--- src/rtl/aes_pkg.sv ---
// Shared definitions for the AES-128 control blocks (encrypt and decrypt).
// Holds the FSM state encoding, round/phase geometry and a few helpers.
package aes_pkg;

  // Control FSM states. The 2-bit encoding is fully used, but the FSM
  // still falls back to IDLE on any unexpected value.
  typedef enum logic [1:0] {
    ST_IDLE    = 2'd0,
    ST_KEY_FWD = 2'd1,
    ST_ROUND   = 2'd2,
    ST_DONE    = 2'd3
  } aes_state_e;

  // Round geometry for AES-128.
  localparam int NR             = 10;
  localparam int ROUND_CYCLES   = 3;
  localparam int KEY_FWD_CYCLES = 10;
  localparam int KEY_IDX_W      = 4;
  localparam int PHASE_W        = 2;

  // Pre-sized counter bounds so comparisons need no width casts at use sites.
  localparam logic [KEY_IDX_W-1:0] KEY_FWD_FIRST = KEY_IDX_W'(1);
  localparam logic [KEY_IDX_W-1:0] KEY_FWD_LAST  = KEY_IDX_W'(KEY_FWD_CYCLES);
  localparam logic [KEY_IDX_W-1:0] ROUND_FIRST   = KEY_IDX_W'(NR - 1);
  localparam logic [KEY_IDX_W-1:0] ROUND_LAST    = KEY_IDX_W'(0);
  localparam logic [PHASE_W-1:0]   PHASE_FIRST   = PHASE_W'(0);
  localparam logic [PHASE_W-1:0]   PHASE_LAST    = PHASE_W'(ROUND_CYCLES - 1);

  // A block is in flight while the key is being expanded or rounds run.
  function automatic logic state_is_busy(aes_state_e s);
    return (s == ST_KEY_FWD) || (s == ST_ROUND);
  endfunction

  // The key schedule advances every forward-expansion cycle and on the
  // last phase of each inverse round.
  function automatic logic key_step_for(aes_state_e s, logic [PHASE_W-1:0] ph);
    return (s == ST_KEY_FWD) || ((s == ST_ROUND) && (ph == PHASE_LAST));
  endfunction

endpackage

--- src/rtl/aes_ctrl_collision_irq.sv ---
// Flags a request that arrives while the engine is busy. The pulse appears
// one cycle after the offending request, once per offending cycle, so a
// request held high through a busy window yields a pulse train.
module aes_ctrl_collision_irq (
  input  logic clk,
  input  logic kill_n,
  input  logic in_en_i,
  input  logic busy_i,
  output logic irq_pulse_o
);

  logic irq_q;

  // Register the collision condition; cleared asynchronously by reset.
  always_ff @(posedge clk or negedge kill_n) begin
    if (!kill_n) begin
      irq_q <= 1'b0;
    end else begin
      irq_q <= in_en_i & busy_i;
    end
  end

  assign irq_pulse_o = irq_q;

endmodule

--- src/rtl/aes_128_inv_control.sv ---
// Control sequencer for an iterative AES-128 decryptor. It expands the key
// forward to round 10, then walks the inverse rounds 9..0 at three cycles
// per round, steering the key schedule backwards and enabling
// InvMixColumns on every round but the last. No datapath lives here.
//
// Handshake: in_en is a request; start (= in_en & ~busy, gated by reset)
// is the accept. A request while busy is dropped and reported through
// in_en_collision_irq_pulse on the next cycle. out_en is a one-cycle
// plaintext-valid strobe in DONE; a request in DONE is accepted and the
// next block starts immediately.
module aes_128_inv_control
  import aes_pkg::*;
(
  input  logic                 clk,
  input  logic                 kill_n,
  input  logic                 in_en,
  output logic                 start,
  output logic                 busy,
  output logic                 key_step,
  output logic                 key_dir,
  output logic [KEY_IDX_W-1:0] key_round,
  output logic                 en_invmixcol,
  output logic                 out_en,
  output logic                 in_en_collision_irq_pulse,
  output logic [1:0]           dbg_state_o
);

  aes_state_e           state_q, state_d;
  logic [KEY_IDX_W-1:0] key_round_q, key_round_d;
  logic [PHASE_W-1:0]   phase_q, phase_d;

  logic busy_q;
  logic key_step_q;
  logic key_dir_q;
  logic en_invmixcol_q;
  logic out_en_q;

  // Accept strobe: combinational so a DONE-cycle request chains directly.
  assign start = in_en & ~busy_q & kill_n;

  // Next-state and counter update for the round sequencer.
  always_comb begin
    state_d     = state_q;
    key_round_d = key_round_q;
    phase_d     = phase_q;
    case (state_q)
      ST_IDLE: begin
        phase_d = PHASE_FIRST;
        if (start) begin
          state_d     = ST_KEY_FWD;
          key_round_d = KEY_FWD_FIRST;
        end else begin
          key_round_d = '0;
        end
      end
      ST_KEY_FWD: begin
        phase_d = PHASE_FIRST;
        if (key_round_q >= KEY_FWD_LAST) begin
          state_d     = ST_ROUND;
          key_round_d = ROUND_FIRST;
        end else begin
          key_round_d = key_round_q + 1'b1;
        end
      end
      ST_ROUND: begin
        if (phase_q >= PHASE_LAST) begin
          phase_d = PHASE_FIRST;
          if (key_round_q == ROUND_LAST) begin
            state_d     = ST_DONE;
            key_round_d = '0;
          end else begin
            key_round_d = key_round_q - 1'b1;
          end
        end else begin
          phase_d = phase_q + 1'b1;
        end
      end
      ST_DONE: begin
        phase_d = PHASE_FIRST;
        if (start) begin
          state_d     = ST_KEY_FWD;
          key_round_d = KEY_FWD_FIRST;
        end else begin
          state_d     = ST_IDLE;
          key_round_d = '0;
        end
      end
      default: begin
        state_d     = ST_IDLE;
        key_round_d = '0;
        phase_d     = PHASE_FIRST;
      end
    endcase
  end

  // State, counters and registered outputs decoded from the next state.
  always_ff @(posedge clk or negedge kill_n) begin
    if (!kill_n) begin
      state_q        <= ST_IDLE;
      key_round_q    <= '0;
      phase_q        <= PHASE_FIRST;
      busy_q         <= 1'b0;
      key_step_q     <= 1'b0;
      key_dir_q      <= 1'b0;
      en_invmixcol_q <= 1'b0;
      out_en_q       <= 1'b0;
    end else begin
      state_q        <= state_d;
      key_round_q    <= key_round_d;
      phase_q        <= phase_d;
      busy_q         <= state_is_busy(state_d);
      key_step_q     <= key_step_for(state_d, phase_d);
      key_dir_q      <= (state_d == ST_ROUND) && (phase_d == PHASE_LAST);
      en_invmixcol_q <= (state_d == ST_ROUND) && (phase_d == PHASE_LAST) &&
                        (key_round_d != ROUND_LAST);
      out_en_q       <= (state_d == ST_DONE);
    end
  end

  aes_ctrl_collision_irq u_collision_irq (
    .clk         (clk),
    .kill_n      (kill_n),
    .in_en_i     (in_en),
    .busy_i      (busy_q),
    .irq_pulse_o (in_en_collision_irq_pulse)
  );

  assign busy         = busy_q;
  assign key_step     = key_step_q;
  assign key_dir      = key_dir_q;
  assign key_round    = key_round_q;
  assign en_invmixcol = en_invmixcol_q;
  assign out_en       = out_en_q;
  assign dbg_state_o  = state_q;

endmodule

--- config.mk ---
export PLATFORM = asap7
export DESIGN_NAME = aes_128_inv_control
export DESIGN_NICKNAME = d
export VERILOG_FILES = /design/src/rtl/aes_pkg.sv /design/src/rtl/aes_ctrl_collision_irq.sv /design/src/rtl/aes_128_inv_control.sv
export SDC_FILE = /design/constraint.sdc
export NUM_CORES = 1
export LEC_CHECK = 0
export ABC_AREA = 1
export BUFFER_PORTS_ARGS = -buffer_cell BUFx2_ASAP7_75t_R
export CAP_MARGIN = 10
export CORE_MARGIN = 2.5
export CORE_UTILIZATION = 40
export CORNER = TC
export DETAILED_ROUTE_END_ITERATION = 12
export PLACE_DENSITY_LB_ADDON = 0.1
export SYNTH_ARGS = -nofsm -noshare
export SYNTH_HDL_FRONTEND = slang
export SYNTH_SLANG_ARGS = --single-unit
export TNS_END_PERCENT = 100
--- constraint.sdc ---
# times in ps, capacitances in fF
create_clock -name clk -period 540 [get_ports clk]
set_input_delay 0 -clock clk [delete_from_list [all_inputs] [get_ports clk]]
set_output_delay 0 -clock clk [all_outputs]
set_load 5 [all_outputs]
==> results of run 1 <==
[worst paths after layout]
check / from / endpoint / slack (ps) / cells after the start
worst max-delay path: key_round[0]$_DFF_PN0_ / en_invmixcol$_DFF_PN0_ / 290 / 6
worst min-delay path: kill_n / key_step$_DFF_PN0_ / 6 / 4
worst max register to register: key_round[0]$_DFF_PN0_ / en_invmixcol$_DFF_PN0_ / 290 / 6
worst min register to register: phase_q[0]$_DFF_PN0_ / phase_q[0]$_DFF_PN0_ / 64 / 1
max in group asynchronous: kill_n / en_invmixcol$_DFF_PN0_ / 512 / 4
min in group clk: in_en / u_collision_irq.irq_pulse_o$_DFF_PN0_ / 12 / 4
[layout make-up]
| cell class | instances | area, um2 |
|---|---|---|
| flip-flops and latches | 13 | 4.928 |
| multi-input cells | 48 | 5.220 |
| tie cells | 13 | 0.5686 |
| well taps | 38 | 1.108 |
| inverters | 17 | 0.9331 |
| clock buffers | 4 | 0.2916 |
| fillers | 152 | 13.19 |
| repair buffers | 20 | 1.458 |
[cell usage in the layout (no fill, tap or decap)]
master | Yosys | layout
BUFx2 | 0 | 24
DFFASRHQNx1 | 13 | 13
TIEHIx1 | 1 | 13
INVx1 | 10 | 10
NOR2x1 | 7 | 7
OAI21x1 | 7 | 7
AND2x2 | 6 | 6
NAND2x1 | 6 | 6
AOI21x1 | 5 | 5
INVx2 | 4 | 4
AND3x1 | 4 | 4
NOR3x1 | 3 | 3
NAND2x2 | 2 | 2
NOR2x2 | 2 | 2
OR3x1 | 2 | 2
XOR2x2 | 2 | 2
INVx3 | 1 | 1
INVx5 | 1 | 1
INVx4 | 1 | 1
NAND3x1 | 1 | 1
OR2x2 | 1 | 1
[power by group through the flow]
stage	Sequential, mW	Clock (mW)	Combinational, mW
detailed placement	0.0477	0	0.0805
global route	0.0476	0.0179	0.0842
global placement	0.0475	0	0.0804
CTS	0.0469	0.0166	0.0813
floorplan	0.0395	0	0.0830
finish	0.0469	0.0161	0.0800
[worst max-delay path: cells and delay by family (launching register included)]
| kind | cells | cell delay (ps) |
|---|---|---|
| XOR/XNOR | 1 | 43 |
| flip-flops | 1 | 105 |
| AND/OR/NAND/NOR | 3 | 57 |
| AO/OA/AOI/OAI | 2 | 23 |
[logic make-up after synthesis]
group,after synthesis
AO/OA/AOI/OAI,12
XOR/XNOR,2
buffers and inverters,22
flip-flops,13
other,1
AND/OR/NAND/NOR,34
[through the flow]
step | area, um2 | setup WS [ps]
floorplan | 12.38 | 321.1
global placement | 13.85 | 293.9
detailed placement | 13.85 | 288.7
CTS | 14.51 | 290.5
global route | 14.51 | 281.7
finish | 14.51 | 290.4
[what timing repair did]
action	in CTS	in global routing
hold buffers	5	0
hold endpoints to repair	14	0
gates resized for setup	0	0
[flip-flops by register name, summed over array words and instances (netlist names)]
register                     count
busy                             1
dbg_state_o                      2
en_invmixcol                     1
key_dir                          1
key_round                        4
key_step                         1
out_en                           1
phase_q                          1
u_collision_irq.irq_pulse_o      1
[metal layers]
metal,track usage [%],part of all wire [%],wire length [um],vias to the layer above
M5,0.7345,3.3,7,0
M1,-,-,-,299
M7,0,0,0,-
M2,4.487,35,75,387
M6,0,0,0,0
M4,2.071,11,23,11
M3,4.691,50,106,31
==> flow_summary.ini, run 1 <==
[cells_and_area]
fin_nets = 119
final_layout_size_suffix_gt1_share_pct = 38.26
area_growth_pct = 22.38
fin_util_pct = 52.37
final_cells = 153
diodes = 0

[floorplan]
die_w_um = 10.44
initial_utilization_pct = 42.79
die_area_um2 = 109.1
die_h_um = 10.44
ios = 16
std_cell_rows = 19
core_um2 = 27.70

[synth]
yosysTopAreaCellShare_pct = 41.57
synth-simple-area-share_pct = 29.52
synth-main-ff-cell = DFFASRHQNx1
async_flop_share_pct = 100.0
synth_cells = 84
synth_cell_types = 23
synth_top_area_cell = DFFASRHQNx1
yosys_register_bits = 13
synthAdderAreaFrac_pct = 0
netlist_top_cells_count = DFFASRHQNx1, INVx1, NOR2x1, OAI21x1
synth_compound_area_share_pct = 11.81
ys_top_cells_by_area = DFFASRHQNx1, OAI21x1, NOR2x1
syn_area_um2 = 11.85
yosysMostFrequentCell = DFFASRHQNx1
syn_avg_cell_area_um2 = 0.1411
yosys_warnings = 1
synth_comb_area_leader = simple AND/OR/NAND/NOR gates
synth-xor-area-share_pct = 2.706
yosysSeqAreaShare_pct = 41.57

[power_and_ir_drop]
finalPower_uw = 143.0
sw_frac_of_total_pct = 49.96
pwr-share-comb_pct = 55.9
switching_power_uw = 71.44
p_leak_nw = 9.456
clkPwrFrac_pct = 11.3
ir_worst_vdd_mv = 3.973
internal_power_uw = 71.53
seq_power_share_pct = 32.8
power.density_nw_per_um2 = 9856

[place]
io_buffer_count = 15
gp_congestion = 0.4651
dpl.hpwl_um = 179
place_inst = 144

[sta]
tightest_slew_ps = 109.0
clock.fmax_ghz = 4.007
hold_viol = 0
holdWs_ps = 5.767
period_share_pct = 46.22
min_period_ps = 249.6
setup_tns_ps = 0
setup_viol = 0
fin_skew_ps = 3.060
relSlewSlack_pct = 65.95
maxSlewViolCount = 0
rsz0062_at_grt = no

[critical_path]
crit_top_cell = NOR2x1
crit_fanout = 8
path_cells = NOR2x1, XOR2x2, NAND2x2, OAI21x1, NOR2x1, AOI21x1
end_kind = flop
startpoint_type = flop
slowest_delay_ps = 106
slowest_stage = DFFASRHQNx1
criticalPathCategory = flop to flop
required_ps = 562
arrival_ps = 272

[clock_tree]
clk_pin_slew_ps = 23
cts-htree-levels = 1
cts_made_buffers = 3
root_buffer = BUFx2
tritoncts = built
clk_latency_ps = 41
cts_setup_buffers = 0
clock_sinks = 13
clk_path_buf_depth = 2

[status]
status = finished, final reports clean

[drt]
wirelength_um = 212
wl_per_cell_um = 1.386
vias = 728
drt_iter0_drc = 5
drt-pass1-iter-count = 2
drcViolationCount = 0
via_per_inst = 4.758
ant_nets = 0

[run]
drv_cap = 0

[global_routing]
grt_pass1_wl_um = 334
track_usage_pct = 2.439
overflow = 0
first_global_vias = 684
grt_max_degree = 14

[min_path]
worstHoldPathType = input port to async pin
Power figures use the tool's default switching activity.
==> run 2, diff against run 1 <==
Settings changed: ABC_AREA 1 to 0.
Clock period 540 ps to 200 ps, I/O delays scaled along.
==> run 2 against run 1 <==
Effect of this change:
- the flow now finishes with violations (setup timing)
- register-to-register slack got worse by 320 ps
- design area rose by 12%
- critical path depth stayed put
- hold slack got worse by 4.1 ps
- sequential power grew to 2.6 times the previous value
- core utilization is 13 points higher
- non-clock buffer count is 22 higher
- clock skew about the same
- first-iteration DRC count rose to 11 times the previous value
- sequential share of layout area fell by 3.6 points
- largest cell class is now registers
==> flow_summary.ini, run 2 <==
[drt]
route.m3.wl_um = 125
drt-pass1-iter-count = 4
drt_iter0_drc = 53
via_per_inst = 5.333
vias = 864
wl_per_cell_um = 1.599
ant_nets = 0
drcViolationCount = 0
wirelength_um = 259
wl_m4_um = 28
wl_m2_um = 93

[global_routing]
track_usage_pct = 3.158
grt_max_degree = 14
first_global_vias = 856
overflow = 0
grt_pass1_wl_um = 412

[synth]
synthAdderAreaFrac_pct = 0
netlist_top_cells_count = DFFASRHQNx1, INVx1, NAND2x1
synth-xor-area-share_pct = 3.108
yosysMostFrequentCell = DFFASRHQNx1
syn_area_um2 = 10.79
yosysTopAreaCellShare_pct = 45.68
ys_top_cells_by_area = DFFASRHQNx1, BUFx6f, INVx1
synth_cells = 73
synth_cell_types = 32
synth_comb_area_leader = simple AND/OR/NAND/NOR gates
yosys_register_bits = 13
yosysSeqAreaShare_pct = 45.68
synth_top_area_cell = DFFASRHQNx1
synth_compound_area_share_pct = 18.65
syn_avg_cell_area_um2 = 0.1478
synth-main-ff-cell = DFFASRHQNx1
synth-simple-area-share_pct = 20.27
async_flop_share_pct = 100.0
yosys_warnings = 1

[sta]
fin_skew_ps = 3.033
rsz0062_at_grt = yes
fin_ws_ps = -33.86
tightest_slew_ps = 54.07
relSlewSlack_pct = 83.10
hold_viol = 0
min_period_ps = 233.9
maxSlewViolCount = 0
setup_viol = 9
period_share_pct = 116.9
clock.fmax_ghz = 4.276

[clock_tree]
clock_sinks = 13
tritoncts = built
cts-htree-levels = 1
clk_pin_slew_ps = 25
clk_path_buf_depth = 2
cts_made_buffers = 3
root_buffer = BUFx2
clk_latency_ps = 42

[cells_and_area]
fin_nets = 130
diodes = 0
final_area_um2 = 16.24
area_growth_pct = 50.54
multi_input_area_um2 = 4.811
final_layout_size_suffix_gt1_share_pct = 55.56
mostFrequentLayoutCells = BUFx3, BUFx2, DFFASRHQNx1, TIEHIx1, INVx1
n_fill_cell = 130
largest_reg_flops = 4
seqCellArea_um2 = 4.928
layout_commonest_cell = BUFx3

[critical_path]
r2r-end = en_invmixcol$_DFF_PN0_
rrSetupSlack_ps = -34
arrival_ps = 262
crit_fanout = 6
ff2ff_path_depth = 6
criticalPathCategory = flop to flop
r2r_start = key_round[0]$_DFF_PN0_
required_ps = 228
startpoint_type = flop
end_kind = flop

[place]
gp_congestion = 0.4948
dpl.hpwl_um = 204.3
place_area_um2 = 14.83
io_buffer_count = 15
pre_cts_slack_ps = -34.44

[floorplan]
die_area_um2 = 103.9
core_um2 = 24.93
die_h_um = 10.19
die_w_um = 10.19
initial_utilization_pct = 43.27
ios = 16
std_cell_rows = 18

[power_and_ir_drop]
clkPwrFrac_pct = 8.7
switching_power_uw = 220.6
sw_frac_of_total_pct = 41.61
internal_power_uw = 309.5
seq_power_share_pct = 22.7
pwr-share-comb_pct = 68.7
p_leak_nw = 13.29
ir_worst_vdd_mv = 12.13
power.density_nw_per_um2 = 32640
finalPower_uw = 530.2

[min_path]
worstHoldPathType = input port to async pin

[status]
status = complete, but fails checks
violations = setup timing

[run]
drv_cap = 0
-- run 2: cell count changes in the layout (fill, tap and decap cells not counted), sizes merged, moves of 3 or more --
cell / previous run / this run
OAI21: 7 / 1
AOI21: 5 / 0
AO221: 0 / 3
NOR3: 3 / 0
AND4: 0 / 3
NAND2: 8 / 5
NOR2: 9 / 1
AO21: 0 / 4
BUF: 24 / 46
AND2: 6 / 3
INV: 17 / 14
-- run 2: worst max path at each step --
stage / start / endpoint / slack, ps / depth (start not counted)
final: key_round[0]$_DFF_PN0_ / en_invmixcol$_DFF_PN0_ / -34 / 6
after global routing: key_dir$_DFF_PN0_ / en_invmixcol$_DFF_PN0_ / -39 / 5
after CTS: key_dir$_DFF_PN0_ / en_invmixcol$_DFF_PN0_ / -36 / 5
after detailed placement: key_dir$_DFF_PN0_ / en_invmixcol$_DFF_PN0_ / -34 / 5
after global placement: key_dir$_DFF_PN0_ / en_invmixcol$_DFF_PN0_ / -32 / 5
after floorplan: key_round[1]$_DFF_PN0_ / en_invmixcol$_DFF_PN0_ / -34 / 5
-- run 2: final cells by class --
| class | count | area share (%) |
|---|---|---|
| sequential | 13 | 30.34 |
| multi-input combinational | 40 | 29.62 |
| timing repair buffer | 42 | 23.79 |
| tap | 36 | 6.463 |
| inverter | 14 | 4.488 |
| tie | 13 | 3.501 |
| clock buffer | 4 | 1.795 |
-- run 2: logic make-up after synthesis --
group / after synthesis
simple gates: 23
xor+xnor: 2
compound gates: 15
other cells: 1
buf+inv: 19
flops: 13
-- run 2: timing repair --
action / in CTS / in global routing
setup buffers: 4 / 2
hold endpoints to repair: 14 / 0
setup endpoints to repair: 6 / 12
resized for setup: 6 / 7
pin swaps: 7 / 2
hold buffers: 4 / 0
-- run 2: power groups by stage --
stage | sequential (mW) | clock (mW) | combinational, mW
finish | 0.120 | 0.0459 | 0.364
global route | 0.121 | 0.0485 | 0.378
CTS | 0.120 | 0.0467 | 0.355
detailed placement | 0.122 | 0 | 0.332
global placement | 0.121 | 0 | 0.330
floorplan | 0.118 | 0 | 0.241
-- run 2: critical path: stages (launching register included) --
cell,delay [ps]
DFFASRHQNx1,75
BUFx3,35
BUFx6f,21
NAND2x1,8
AO221x2,32
AO21x1,21
OA31x2,26
-- run 2: layer usage --
| layer | vias to the layer above | share of wire [%] | global-route usage (%) |
|---|---|---|---|
| M1 | 332 | - | - |
| M2 | 470 | 36 | 6.646 |
| M3 | 53 | 48 | 5.916 |
| M4 | 9 | 11 | 1.474 |
| M5 | 0 | 4.2 | 1.410 |
| M6 | 0 | 0 | 0 |
| M7 | - | 0 | 0 |
-- run 2: metrics by stage --
| stage | cells | TNS (ps) | hold slack (ps) | utilization (%) |
|---|---|---|---|---|
| 6_report | 162 | -98.28 | 1.665 | 65.15 |
| 5_1_grt | 162 | -127.8 | 3.221 | 65.15 |
| 4_1_cts | 161 | -107.5 | 2.267 | 63.92 |
| 3_5_place_dp | 150 | -69.79 | 20.54 | 59.47 |
| 3_3_place_gp | 150 | -57.62 | 20.54 | 59.47 |
| 2_1_floorplan | 85 | -88.02 | -21.16 | - |
==> run 3, diff against run 2 <==
Settings changed: ABC_AREA 0 to 1, CELL_PAD_IN_SITES_DETAIL_PLACEMENT set to 1, CELL_PAD_IN_SITES_GLOBAL_PLACEMENT set to 2, CORE_UTILIZATION 40 to 33.
==> run 3 against run 2 <==
Effect of this change:
- the run still ends with setup timing unresolved
- hold slack better by 7.8 ps
- combinational power is 11% lower
- setup slack better by 23 ps
- first-iteration DRC count is 98% lower
- non-clock buffer count is 1 higher
- global-route usage is 0.57 points lower
- critical path depth is 1 higher
- fmax is 11% higher
- critical path type unchanged
- largest power group unchanged
==> flow_summary.ini, run 3 (synthesis gave the netlist of run 1 again) <==
[place]
place_inst = 162
gp_congestion = 0.4700
dpl.hpwl_um = 205.3
io_buffer_count = 15
place_area_um2 = 15.56

[sta]
maxSlewViolCount = 0
hold_viol = 0
min_period_ps = 210.5
fin_skew_ps = 2.902
setup_viol = 4
tightest_slew_ps = 59.33
period_share_pct = 105.2
rsz0062_at_grt = yes
fin_ws_ps = -10.45
relSlewSlack_pct = 81.46
clock.fmax_ghz = 4.752

[cells_and_area]
n_fill_cell = 249
diodes = 0
layout_commonest_cell = BUFx2
final_cells = 180
final_area_um2 = 17.36
fin_nets = 142
mostFrequentLayoutCells = BUFx2, BUFx3, DFFASRHQNx1, TIEHIx1, INVx1
largest_reg_flops = 4
fin_util_pct = 51.56
area_growth_pct = 46.49
final_layout_size_suffix_gt1_share_pct = 50.72

[global_routing]
first_global_vias = 830
grt_pass1_wl_um = 397
track_usage_pct = 2.584
grt_max_degree = 14
overflow = 0

[critical_path]
startpoint_type = flop
rrSetupSlack_ps = -10
required_ps = 225
path_cells = BUFx6f, BUFx3, NOR3x1, OAI21x1, NAND2x1, NOR3x1, AOI21x1
crit_fanout = 6
end_kind = flop
criticalPathCategory = flop to flop
slowest_delay_ps = 69
slowest_stage = DFFASRHQNx1
arrival_ps = 236
crit_top_cell = NOR3x1

[status]
violations = setup timing
status = complete, but fails checks

[clock_tree]
clk_latency_ps = 43
clock_sinks = 13
cts-htree-levels = 1
tritoncts = built
root_buffer = BUFx2
cts_made_buffers = 3
clk_pin_slew_ps = 27
clk_path_buf_depth = 2

[run]
drv_cap = 0

[floorplan]
core_um2 = 33.68
std_cell_rows = 21
die_h_um = 10.99
die_w_um = 10.99
initial_utilization_pct = 35.20
die_area_um2 = 120.8
ios = 16

[drt]
vias = 854
drt_iter0_drc = 1
via_per_inst = 4.744
wirelength_um = 254
drt-pass1-iter-count = 2
drcViolationCount = 0
wl_per_cell_um = 1.411
ant_nets = 0

[power_and_ir_drop]
power.density_nw_per_um2 = 28460
ir_worst_vdd_mv = 6.768
p_leak_nw = 14.27
pwr-share-comb_pct = 65.6
internal_power_uw = 273.5
seq_power_share_pct = 21.3
sw_frac_of_total_pct = 44.64
clkPwrFrac_pct = 13.1
switching_power_uw = 220.6

[min_path]
worstHoldPathType = input port to flop
[run 3: cell count changes in the layout (fill, tap and decap cells not counted), sizes merged, moves of 3 or more]
| cell | change |
|---|---|
| NOR2 | +8 |
| OAI21 | +6 |
| AOI21 | +5 |
| AO21 | -4 |
| AND2 | +3 |
| AND4 | -3 |
| AO221 | -3 |
| INV | +3 |
| NAND2 | +3 |
| NOR3 | +3 |
[run 3: final timing paths]
path                                        start                                    end  cells after the start
min                                         in_en  u_collision_irq.irq_pulse_o$_DFF_PN0_                      4
max in group asynchronous                  kill_n                 key_round[1]$_DFF_PN0_                      5
max                        key_round[1]$_DFF_PN0_                 en_invmixcol$_DFF_PN0_                      7
min reg2reg                  phase_q[0]$_DFF_PN0_                   phase_q[0]$_DFF_PN0_                      1
min in group asynchronous                  kill_n                         busy$_DFF_PN0_                      5
max reg2reg                key_round[1]$_DFF_PN0_                 en_invmixcol$_DFF_PN0_                      7
[run 3: metrics by stage]
| stage | hold WS, ps | setup TNS [ps] | power [mW] | worst slack, ps |
|---|---|---|---|---|
| after global routing | 7.983 | -60.61 | 0.5140 | -20.22 |
| after CTS | 7.666 | -20.96 | 0.4712 | -11.97 |
| after detailed placement | 19.14 | -48.93 | 0.3918 | -22.19 |
| final | 9.426 | -21.59 | 0.4941 | -10.45 |
| after floorplan | -21.16 | -20.11 | 0.3299 | -7.976 |
| after global placement | 19.34 | -43.42 | 0.3906 | -21.58 |
[run 3: worst max-delay path: cells and delay by family, from the launching register on]
| family | cells | cell delay (ps) |
|---|---|---|
| compound gates | 2 | 25 |
| buf+inv | 2 | 45 |
| flops | 1 | 69 |
| simple gates | 3 | 53 |
[run 3: final cells by class]
cell class | count | area [um2] | share of cell area, %
Multi-Input combinational cell | 48 | 5.453 | 31.40
Sequential cell | 13 | 4.928 | 28.38
Timing Repair Buffer | 43 | 3.820 | 22.00
Tap cell | 42 | 1.225 | 7.053
Inverter | 17 | 0.9477 | 5.458
Tie cell | 13 | 0.5686 | 3.275
Clock buffer | 4 | 0.4228 | 2.435
[run 3: timing repair]
| action | in CTS | in global routing |
|---|---|---|
| setup buffers | 2 | 7 |
| pin swaps | 3 | 6 |
| hold buffers | 5 | 0 |
| endpoints found under the setup margin | 7 | 8 |
| resized for setup | 1 | 3 |
| endpoints found under the hold margin | 14 | 0 |
[run 3: power groups by stage]
stage                     sequential, mW  combinational [mW]  clock (mW)
after global placement             0.108               0.282           0
final                              0.105               0.324      0.0646
after global routing               0.107               0.340      0.0673
after detailed placement           0.109               0.283           0
after floorplan                    0.105               0.225           0
after CTS                          0.106               0.301      0.0649
[run 3: metal layers]
| layer | up-vias | global-route usage, % | wire length, um |
|---|---|---|---|
| M6 | 0 | 0 | 0 |
| M7 | - | 0 | 0 |
| M1 | 345 | - | - |
| M4 | 11 | 1.183 | 16 |
| M5 | 0 | 0.6707 | 8 |
| M2 | 473 | 5.505 | 109 |
| M3 | 25 | 5.165 | 120 |
